[config.mk]
export PLATFORM = asap7
export DESIGN_NAME = alu_issue
export DESIGN_NICKNAME = d
export VERILOG_FILES = /design/src/rtl/alu_pkg.sv /design/src/rtl/alu_decode.sv /design/src/rtl/alu_issue.sv
export SDC_FILE = /design/constraint.sdc
export NUM_CORES = 1
export LEC_CHECK = 0
export BUFFER_PORTS_ARGS = -buffer_cell BUFx2_ASAP7_75t_R
export CORE_UTILIZATION = 55
export CORNER = TC
export DETAILED_ROUTE_END_ITERATION = 6
export PLACE_DENSITY = 0.83
export SLEW_MARGIN = 15
export SYNTH_ARGS = -nofsm -noshare
export SYNTH_HDL_FRONTEND = slang
export SYNTH_SLANG_ARGS = --single-unit
[constraint.sdc]
# times in ps, capacitances in fF
create_clock -name clk -period 340 [get_ports clk]
set_input_delay 34 -clock clk [delete_from_list [all_inputs] [get_ports clk]]
set_output_delay 34 -clock clk [all_outputs]
set_load 1 [all_outputs]
[src/rtl/alu_pkg.sv]
// Shared ALU definitions: control codes, opcode/funct7 constants and the issue entry payload.
package alu_pkg;

  localparam int unsigned XLEN = 32;
  localparam int unsigned REGW = 5;

  typedef enum logic [3:0] {
    ALU_AND  = 4'b0000,
    ALU_OR   = 4'b0001,
    ALU_ADD  = 4'b0010,
    ALU_SLTU = 4'b0011,
    ALU_SUB  = 4'b0110,
    ALU_SLT  = 4'b0111,
    ALU_XOR  = 4'b1000,
    ALU_SLL  = 4'b1001,
    ALU_SRL  = 4'b1010,
    ALU_SRA  = 4'b1011
  } alu_op_e;

  localparam logic [6:0] OPC_OP     = 7'b0110011;
  localparam logic [6:0] OPC_OP_IMM = 7'b0010011;
  localparam logic [6:0] F7_ZERO    = 7'b0000000;
  localparam logic [6:0] F7_ALT     = 7'b0100000;

  typedef struct packed {
    logic [XLEN-1:0] operand_a;
    logic [XLEN-1:0] operand_b;
    alu_op_e         alu_control;
    logic [REGW-1:0] rd;
    logic            illegal;
  } issue_entry_t;

endpackage

[src/rtl/alu_decode.sv]
// Combinational OP/OP-IMM decoder producing one issue entry from the instruction and RF data.
module alu_decode
  import alu_pkg::*;
(
  input  logic [XLEN-1:0] instr,
  input  logic [XLEN-1:0] rs1_data,
  input  logic [XLEN-1:0] rs2_data,
  output issue_entry_t    entry
);

  logic [6:0] opcode;
  logic [2:0] funct3;
  logic [6:0] funct7;
  logic       is_op;
  logic       is_imm;
  logic       legal;
  alu_op_e    op;
  logic       unused_rs1_idx;

  assign opcode = instr[6:0];
  assign funct3 = instr[14:12];
  assign funct7 = instr[31:25];
  assign is_op  = (opcode == OPC_OP);
  assign is_imm = (opcode == OPC_OP_IMM);
  // Register index fields are consumed by the register file upstream.
  assign unused_rs1_idx = ^instr[19:15];

  always_comb begin
    op    = ALU_ADD;
    legal = 1'b0;
    case (funct3)
      3'b000: begin
        op    = (is_op && funct7 == F7_ALT) ? ALU_SUB : ALU_ADD;
        legal = is_imm || funct7 == F7_ZERO || funct7 == F7_ALT;
      end
      3'b001: begin
        op    = ALU_SLL;
        legal = (funct7 == F7_ZERO);
      end
      3'b101: begin
        op    = (funct7 == F7_ALT) ? ALU_SRA : ALU_SRL;
        legal = (funct7 == F7_ZERO) || (funct7 == F7_ALT);
      end
      3'b010: begin op = ALU_SLT;  legal = is_imm || funct7 == F7_ZERO; end
      3'b011: begin op = ALU_SLTU; legal = is_imm || funct7 == F7_ZERO; end
      3'b100: begin op = ALU_XOR;  legal = is_imm || funct7 == F7_ZERO; end
      3'b110: begin op = ALU_OR;   legal = is_imm || funct7 == F7_ZERO; end
      default: begin op = ALU_AND; legal = is_imm || funct7 == F7_ZERO; end
    endcase
  end

  // Illegal entries still flow, as a zero-operand ADD flagged illegal.
  always_comb begin
    entry             = '0;
    entry.alu_control = ALU_ADD;
    entry.rd          = instr[11:7];
    entry.illegal     = 1'b1;
    if ((is_op || is_imm) && legal) begin
      entry.illegal     = 1'b0;
      entry.alu_control = op;
      entry.operand_a   = rs1_data;
      if (is_op) begin
        entry.operand_b = rs2_data;
      end else if (funct3 == 3'b001 || funct3 == 3'b101) begin
        entry.operand_b = {27'b0, instr[24:20]};
      end else begin
        entry.operand_b = {{20{instr[31]}}, instr[31:20]};
      end
    end
  end

endmodule

[src/rtl/alu_issue.sv]
// Issue stage: decodes one instruction per cycle into a two-entry skid buffer with registered outputs.
module alu_issue
  import alu_pkg::*;
(
  input  logic            clk,
  input  logic            rst_n,
  input  logic            flush,
  input  logic            in_valid,
  output logic            in_ready,
  input  logic [XLEN-1:0] instr,
  input  logic [XLEN-1:0] rs1_data,
  input  logic [XLEN-1:0] rs2_data,
  output logic            out_valid,
  input  logic            out_ready,
  output logic [XLEN-1:0] operand_a,
  output logic [XLEN-1:0] operand_b,
  output logic [3:0]      alu_control,
  output logic [REGW-1:0] rd,
  output logic            illegal
);

  typedef enum logic [1:0] {
    ST_EMPTY = 2'd0,
    ST_ONE   = 2'd1,
    ST_TWO   = 2'd2
  } buf_state_e;

  buf_state_e   state_q, state_d;
  issue_entry_t main_q, main_d;
  issue_entry_t skid_q, skid_d;
  logic         out_valid_q, out_valid_d;
  logic         in_ready_q, in_ready_d;
  issue_entry_t dec_entry;
  logic         accept;
  logic         deliver;

  alu_decode u_decode (
    .instr    (instr),
    .rs1_data (rs1_data),
    .rs2_data (rs2_data),
    .entry    (dec_entry)
  );

  assign accept  = in_valid && in_ready_q;
  assign deliver = out_valid_q && out_ready;

  always_ff @(posedge clk or negedge rst_n) begin
    if (!rst_n) begin
      state_q     <= ST_EMPTY;
      main_q      <= '0;
      skid_q      <= '0;
      out_valid_q <= 1'b0;
      in_ready_q  <= 1'b1;
    end else begin
      state_q     <= state_d;
      main_q      <= main_d;
      skid_q      <= skid_d;
      out_valid_q <= out_valid_d;
      in_ready_q  <= in_ready_d;
    end
  end

  // Flush overrides any accept; a coincident delivery is simply consumed.
  always_comb begin
    state_d = state_q;
    main_d  = main_q;
    skid_d  = skid_q;
    if (flush) begin
      state_d = ST_EMPTY;
    end else begin
      case (state_q)
        ST_EMPTY: begin
          if (accept) begin
            main_d  = dec_entry;
            state_d = ST_ONE;
          end
        end
        ST_ONE: begin
          if (accept && deliver) begin
            main_d = dec_entry;
          end else if (accept) begin
            skid_d  = dec_entry;
            state_d = ST_TWO;
          end else if (deliver) begin
            state_d = ST_EMPTY;
          end
        end
        ST_TWO: begin
          if (deliver) begin
            main_d  = skid_q;
            state_d = ST_ONE;
          end
        end
        default: state_d = ST_EMPTY;
      endcase
    end
    out_valid_d = (state_d != ST_EMPTY);
    in_ready_d  = (state_d != ST_TWO);
  end

  assign in_ready    = in_ready_q;
  assign out_valid   = out_valid_q;
  assign operand_a   = main_q.operand_a;
  assign operand_b   = main_q.operand_b;
  assign alu_control = main_q.alu_control;
  assign rd          = main_q.rd;
  assign illegal     = main_q.illegal;

endmodule

==> results.cfg, run 1 <==
[detailed_routing]
wl_mm = 2.805
drtAntennaViolNets = 0
via_per_inst = 7.199
first_pass_iters = 4
drtIter0Drc = 286
drc_errors = 0
num_vias = 9790
avgRoutedWirePerCell_um = 2.063

[timing]
maxSlewViolCount = 0
grt_setup_unrepaired = false
max_slew_margin_pct = 36.14
final-hold-violation-count = 0
period_share_pct = 96.18
finalSetupViolCount = 0
fin_tns_setup_ps = 0
worstMarginPinSlew_ps = 204.3
fin_ws_ps = 12.97
finClkSkew_ps = 6.132
holdWs_ps = 2.409
finalCriticalPeriod_ps = 327.0
clock.fmax_ghz = 3.058

[finish]
drive_above_1_share_pct = 38.42
synthToLayoutAreaGrowth_pct = 26.80
final_nets = 1340
final_area_um2 = 155.3
antenna_cells = 0

[global_route]
grt_pass1_vias = 9099
grt_max_degree = 76
grt_pass1_wl_mm = 4.498
overflow = 0
track_usage_pct = 12.06

[setup_path]
worst_path_max_delay_cell = DFFASRHQNx1
timing.critical_path.buf_inv = 2
cp.required_ps = 404
crit_type = flip-flop to flip-flop
crit_chain = INVx2, OR3x1, AOI211x1, AND4x2, BUFx3, AO221x2
rrSetupSlack_ps = 13
worstPathArrival_ps = 391
critPathMaxStageDelay_ps = 72
worst-path-max-fanout = 17
path_delay_family = simple AND/OR/NAND/NOR gates
cp-end-kind = flip-flop
start_kind = flip-flop

[clock_tree]
numCtsBuffers = 17
cts_tree = built
cts.sinks = 152
cts_buffer_depth = 2
root_buffer = BUFx4
worstSkewPairLatency_ps = 85
htreeDepth = 4
cts_setup_buffers = 0
path_clk_slew_ps = 16

[placement]
gp_congestion = 0.5671
dp_worst_setup_slack_ps = 14.86
dp_hpwl_mm = 1.842
placed_cell_area_um2 = 142.0
io_buffers = 171

[synth]
ys_ff_latch = 152
seq_area_frac_synth_pct = 47.06
netlist-cell-type-count = 38
avgSynthCellArea_um2 = 0.1466
synthCells = 835
yosysWarnings = 1
syn_area_um2 = 122.4

[outcome]
status = completed

[die]
dieArea_um2 = 286.3
die_y_um = 16.92
boundaryPins = 177
coreArea_um2 = 216.5
start_util_pct = 56.55
rows = 54
die_w_um = 16.92

[min_path]
hp-class = input pin to flip-flop

[pwr]
p_per_area_nw_per_um2 = 9754
p_total_mw = 1.514
ir_drop_mv = 5.293
p_leak_nw = 111.8

[job]
max_cap_viol_count = 0
## cell families (layout without fill, tap and decap cells)
kind of cell | Yosys count | count (layout) | share of synthesized area [%]
compound gates | 241 | 241 | 26.02
flops | 152 | 152 | 47.06
simple gates | 205 | 205 | 15.80
buf+inv | 234 | 500 | 10.82
other cells | 1 | 152 | 0.03572
xor+xnor | 2 | 2 | 0.2620
## final cells by class
type                       count  area, um2
multi-input combinational    448      51.53
clock buffer                  20      3.791
fill                        1074      61.25
tie                          152      6.648
tap                          108      3.149
timing repair buffer         311      24.29
clock inverter                12      1.341
sequential                   152      57.62
inverter                     157      6.896
## power by group
part	leakage, nW	internal (mW)	switching (mW)
logic	81.1	0.197	0.206
registers	23.8	0.556	0.0878
clock network	6.95	0.247	0.221
total	112	1.00	0.515
## path summary, 6_finish.rpt
kind,from,end,cells after the start
max,state_q[1],operand_b[30],6
max in group asynchronous,rst_n,skid_q[40],5
max reg2reg,state_q[1],operand_b[30],6
min,rs1_data[1],skid_q[43],5
min in group asynchronous,rst_n,in_ready,5
min reg2reg,skid_q[55],skid_q[55],1
## per-layer routing
| layer | vias to the layer above | routed length (um) | part of all wire (%) | track usage, % |
|---|---|---|---|---|
| M5 | 0 | 123 | 4.4 | 3.501 |
| M1 | 3563 | - | - | - |
| M3 | 844 | 1404 | 50 | 24.68 |
| M4 | 128 | 363 | 13 | 3.230 |
| M2 | 5255 | 914 | 33 | 27.81 |
| M6 | 0 | 0 | 0 | 0 |
| M7 | - | 0 | 0 | 0 |
## through the flow
stage | instances | utilization, %
6_report | 1360 | 71.71
3_3_place_gp | 1217 | 65.60
2_1_floorplan | 986 | -
3_5_place_dp | 1217 | 65.60
5_1_grt | 1360 | 71.71
4_1_cts | 1359 | 71.68
## synthesized netlist by cell type
master	instances	share of area, %
OR3x1	8	0.57
AOI221x1	1	0.17
AO221x1	4	0.48
XOR2x2	1	0.13
DFFASRHQNx1	152	47
BUFx3	12	0.86
OR5x1	3	0.29
AND4x1	2	0.17
OA211x2	12	1.1
AO211x2	1	0.19
BUFx4f	3	0.29
AO31x2	11	2.1
OAI21x1	56	5.3
NOR2x1	6	0.43
OAI22x1	24	2.9
BUFx6f	6	0.71
AO21x1	20	1.4
OA21x2	39	3.3
OR4x1	71	5.9
OA221x2	1	0.19
AOI22x1	33	3.9
INVx2	2	0.095
OR4x2	1	0.095
NOR3x2	1	0.24
OR2x2	21	1.5
AND4x2	1	0.095
TIEHIx1	1	0.036
AND2x2	15	1.1
OA22x2	1	0.12
AOI211x1	2	0.29
AO221x2	29	3.8
AND3x1	63	4.5
BUFx2	56	3.3
OA31x2	1	0.18
NAND2x1	13	0.93
INVx1	155	5.5
AOI21x1	6	0.57
XNOR2x2	1	0.13
## tightest hold or removal path, delay by kind of cell
| family | cells | cell delay, ps |
|---|---|---|
| compound gates | 1 | 8 |
| simple gates | 1 | 17 |
| buf+inv | 3 | 42 |
## registers in the layout, indices dropped and copies added (netlist names)
name and flops:
in_ready 1, operand_a 32, out_valid 1, state_q 2
rd 5, illegal 1, skid_q 74, alu_control 4
operand_b 32
## timing repair
action | 4_1_cts | 5_1_grt
hold buffers | 110 | 1
resized for setup | 0 | 0
hold endpoints to repair | 158 | 1
## cells in the final DEF (no fill, tap or decap), drive strengths merged, types with 20 or more instances in the layout
| cell | Yosys | final |
|---|---|---|
| OAI22 | 24 | 24 |
| AO221 | 33 | 33 |
| DFFASRHQN | 152 | 152 |
| BUF | 77 | 331 |
| OR2 | 21 | 21 |
| INV | 157 | 168 |
| AOI22 | 33 | 33 |
| OAI21 | 56 | 56 |
| TIEHI | 1 | 152 |
| AO21 | 20 | 20 |
| OA21 | 39 | 39 |
| AND3 | 63 | 63 |
| OR4 | 72 | 72 |
Note: power is estimated with default switching activity, not from simulation.
==> run 2: changes to the inputs <==
Settings changed: PLACE_DENSITY 0.83 to 0.8, SLEW_MARGIN 15 to not set.
==> run 2 against run 1 <==
Net effect: global-route usage shrank 0.24 points; critical path depth grew 1; sequential share of layout area barely moved; cell area is essentially flat; clock power grew 7.1%.
==> results.cfg, run 2 (same netlist as run 1, synthesis figures left out) <==
[clock_tree]
htreeDepth = 4
cts.sinks = 152
cts_setup_buffers = 0
path_clk_slew_ps = 16
numCtsBuffers = 17
root_buffer = BUFx4
hold_buffers = 105
worstSkewPairLatency_ps = 84
cts_tree = built
cts_buffer_depth = 2
cts.repair.resized = 0

[global_route]
overflow = 0
grt_pass1_wl_mm = 4.407
track_usage_pct = 11.82
grt_max_degree = 76
grt_pass1_vias = 8877

[setup_path]
cp.required_ps = 399
worst-path-max-fanout = 41
crit_type = flip-flop to flip-flop
timing.critical_path.from = state_q[1]
cp-end-kind = flip-flop
rrSetupSlack_ps = 29
start_kind = flip-flop
r2r_cells = 7
critical_path.endpoint = skid_q[39]
worstPathArrival_ps = 370
reg2reg_to = skid_q[39]
reg2reg_from = state_q[1]

[pwr]
p_leak_nw = 111.7
ir_drop_mv = 3.574
p_per_area_nw_per_um2 = 9939

[die]
rows = 54
coreArea_um2 = 216.5
start_util_pct = 56.55
dieArea_um2 = 286.3
die_y_um = 16.92
boundaryPins = 177
die_w_um = 16.92

[finish]
synthToLayoutAreaGrowth_pct = 26.74
n_fill_cell = 1073
final-seq-area_um2 = 57.62
instances_no_fill = 1360
final_cell_mix = 282 x BUFx2, 155 x INVx1, 152 x DFFASRHQNx1, 152 x TIEHIx1, 71 x OR4x1
final_nets = 1340
antenna_cells = 0
drive_above_1_share_pct = 38.42
largest_register_ffs = 74
largest-register = skid_q
multi_input_area_um2 = 51.53
final_common_cell = BUFx2

[timing]
grt_setup_unrepaired = false
worstMarginPinSlew_ps = 157.2
final-hold-violation-count = 0
finalSetupViolCount = 0
max_slew_margin_pct = 50.86
maxSlewViolCount = 0
clock.fmax_ghz = 3.211
period_share_pct = 91.59
finClkSkew_ps = 5.046
fin_tns_setup_ps = 0
finalCriticalPeriod_ps = 311.4
fin_ws_ps = 28.60

[placement]
gp_congestion = 0.5641
dp_worst_setup_slack_ps = 33.61
dp.cells = 1216
io_buffers = 171
dp_hpwl_mm = 1.795

[detailed_routing]
wl_m2_um = 942
wl_m4_um = 351
drtAntennaViolNets = 0
drc_errors = 0
num_vias = 9745
dr_wl_m3_mm = 1.379
first_pass_iters = 4
wl_mm = 2.781
via_per_inst = 7.165
drtIter0Drc = 318
avgRoutedWirePerCell_um = 2.045

[min_path]
hp-class = input pin to flip-flop
hold_path_startpoint = instr[12]
holdPathStages = 4

[job]
max_cap_viol_count = 0

[outcome]
status = completed
run 2: area by class of cell:
class / instances / share of cell area [%]
Clock buffer: 24 / 3.016
Clock inverter: 8 / 0.4416
Inverter: 157 / 4.444
Multi-Input combinational cell: 448 / 33.20
Sequential cell: 152 / 37.13
Tap cell: 108 / 2.029
Tie cell: 152 / 4.284
Timing Repair Buffer: 311 / 15.45
run 2: how the worst min path moves through the flow:
stage / to / slack (ps)
after floorplan: in_ready / 7
after global placement: skid_q[60] / 55
after detailed placement: skid_q[6] / 55
after CTS: skid_q[46] / 0.02
after global routing: skid_q[9] / 0.03
final: skid_q[9] / 3
run 2: worst max-delay path, cell delays in order (launching register included):
cell and delay (ps):
DFFASRHQNx1 73, INVx2 19, OR3x1 46, BUFx3 30, NOR3x2 18, BUFx10 36, OAI21x1 24, OAI22x1 18
run 2: power by group:
group          switching (mW)  internal [mW]  total [mW]
clock network           0.210          0.292       0.501
registers              0.0860          0.556       0.642
logic                   0.205          0.194       0.399
total                   0.501           1.04        1.54
run 2: metrics by stage:
stage | power [mW] | util [%] | cell area (um2) | hold slack, ps
2_1_floorplan | 0.8983 | - | 129.0 | 7.332
3_3_place_gp | 1.021 | 65.43 | 141.7 | 55.47
3_5_place_dp | 1.027 | 65.43 | 141.7 | 55.47
4_1_cts | 1.542 | 71.44 | 154.7 | 0.01680
5_1_grt | 1.590 | 71.68 | 155.2 | 0.02790
6_report | 1.542 | 71.68 | 155.2 | 2.998
run 2: layer usage:
| layer | GRT usage (%) | part of all wire, % |
|---|---|---|
| M5 | 3.772 | 3.9 |
| M3 | 23.34 | 50 |
| M6 | 0 | 0 |
| M7 | 0 | 0 |
| M2 | 28.05 | 34 |
| M4 | 3.079 | 13 |
==> run 3: changes to the inputs <==
Settings changed: CTS_BUF_LIST set to BUFx4_ASAP7_75t_R BUFx8_ASAP7_75t_R BUFx16f_ASAP7_75t_R.
==> run 3 against run 2 <==
Net effect: sequential power about the same; cell area increased by 5.5%; clock power increased by 24%; final cell count increased by 7.1%; register-to-register slack got worse by 18 ps; critical path type unchanged; critical endpoint is now skid_q[9]; highest routed layer unchanged.
==> results.cfg, run 3 (same netlist as run 1, synthesis figures left out) <==
[outcome]
status = completed

[detailed_routing]
num_vias = 10240
drc_errors = 0
first_pass_iters = 4
dr_wl_m3_mm = 1.472
wl_m2_um = 961
wl_mm = 2.942
wl_m4_um = 385
avgRoutedWirePerCell_um = 2.019
drtAntennaViolNets = 0
drtIter0Drc = 337
via_per_inst = 7.030

[timing]
finClkSkew_ps = 6.496
finalSetupViolCount = 0
maxSlewViolCount = 0
grt_setup_unrepaired = false
clock.fmax_ghz = 3.033
period_share_pct = 96.96
fin_tns_setup_ps = 0
max_slew_margin_pct = 58.13
worstMarginPinSlew_ps = 134.0
final-hold-violation-count = 0
holdWs_ps = 1.579
finalCriticalPeriod_ps = 329.7

[setup_path]
start_kind = flip-flop
cp.required_ps = 425
worstPathArrival_ps = 415
cp-end-kind = flip-flop
worst-path-max-fanout = 39
crit_type = flip-flop to flip-flop

[finish]
final_nets = 1437
final_common_cell = BUFx2
synthToLayoutAreaGrowth_pct = 33.77
largest_register_ffs = 74
n_fill_cell = 1013
final_cell_mix = 378 x BUFx2, 155 x INVx1, 152 x DFFASRHQNx1, 152 x TIEHIx1, 71 x OR4x1
fin_util_pct = 75.65
antenna_cells = 0
drive_above_1_share_pct = 42.85
largest-register = skid_q

[placement]
dp_hpwl_mm = 1.795
gp_congestion = 0.5641
io_buffers = 171

[pwr]
p_leak_nw = 121.4
p_per_area_nw_per_um2 = 10350
ir_drop_mv = 4.791

[die]
rows = 54
boundaryPins = 177
die_w_um = 16.92
start_util_pct = 56.55
die_y_um = 16.92
coreArea_um2 = 216.5
dieArea_um2 = 286.3

[global_route]
grt_pass1_wl_mm = 4.700
overflow = 0
grt_pass1_vias = 9541
track_usage_pct = 12.61
grt_max_degree = 76

[clock_tree]
worstSkewPairLatency_ps = 107
numCtsBuffers = 17
cts_buffer_depth = 2
root_buffer = BUFx4
cts_tree = built
htreeDepth = 4
cts_setup_buffers = 0
cts.sinks = 152
hold_buffers = 205
path_clk_slew_ps = 15

[min_path]
hp-class = input pin to flip-flop

[job]
max_cap_viol_count = 0
run 3: changes by cell type in the layout (fill, tap and decap cells not counted), sizes merged:
cell	delta
INV	+3
BUF	+94
run 3: worst paths after layout:
kind	startpoint	to	slack, ps	cells after the start
min in group asynchronous	rst_n	in_ready	15	6
setup / recovery	state_q[1]	skid_q[9]	10	8
setup reg to reg	state_q[1]	skid_q[9]	10	8
hold / removal	rs1_data[29]	skid_q[71]	2	6
max in group asynchronous	rst_n	skid_q[44]	249	6
hold reg to reg	skid_q[64]	skid_q[64]	56	1
run 3: final cells by class:
cell class / count / area, um2 / share of cell area, %
repair buffers: 408 / 31.16 / 19.02
flip-flops and latches: 152 / 57.62 / 35.18
inverters: 157 / 6.896 / 4.210
well taps: 108 / 3.149 / 1.923
multi-input cells: 448 / 51.53 / 31.46
tie cells: 152 / 6.648 / 4.059
clock inverters: 11 / 0.8602 / 0.5252
clock buffers: 21 / 5.934 / 3.623
run 3: power by group:
part           switching [mW]  internal (mW)  total, mW
Combinational           0.214          0.215      0.429
Clock                   0.237          0.384      0.622
Sequential             0.0876          0.557      0.644
run 3: worst max-delay path, cell delays in order, from the launching register on:
cell and delay, ps:
DFFASRHQNx1 72, INVx2 19, OR3x1 46, OR3x1 41
BUFx6f 35, OR3x1 36, BUFx2 20, OAI22x1 13
BUFx2 23
run 3: metal layers:
metal	vias up	GRT usage, %	part of all wire [%]
M1	3758	-	-
M2	5480	29.85	33
M3	878	25.23	50
M4	126	3.148	13
M5	0	3.772	4.1
M6	0	0	0
M7	-	0	0
run 3: stage by stage:
stage	area, um2	power, mW	std cells	setup slack (ps)
after floorplan	129.0	0.8983	986	46.40
after global routing	163.8	1.743	1457	3.724
after CTS	163.5	1.691	1453	13.76
final	163.8	1.695	1457	10.35
after global placement	141.7	1.021	1216	38.15
after detailed placement	141.7	1.027	1216	33.61
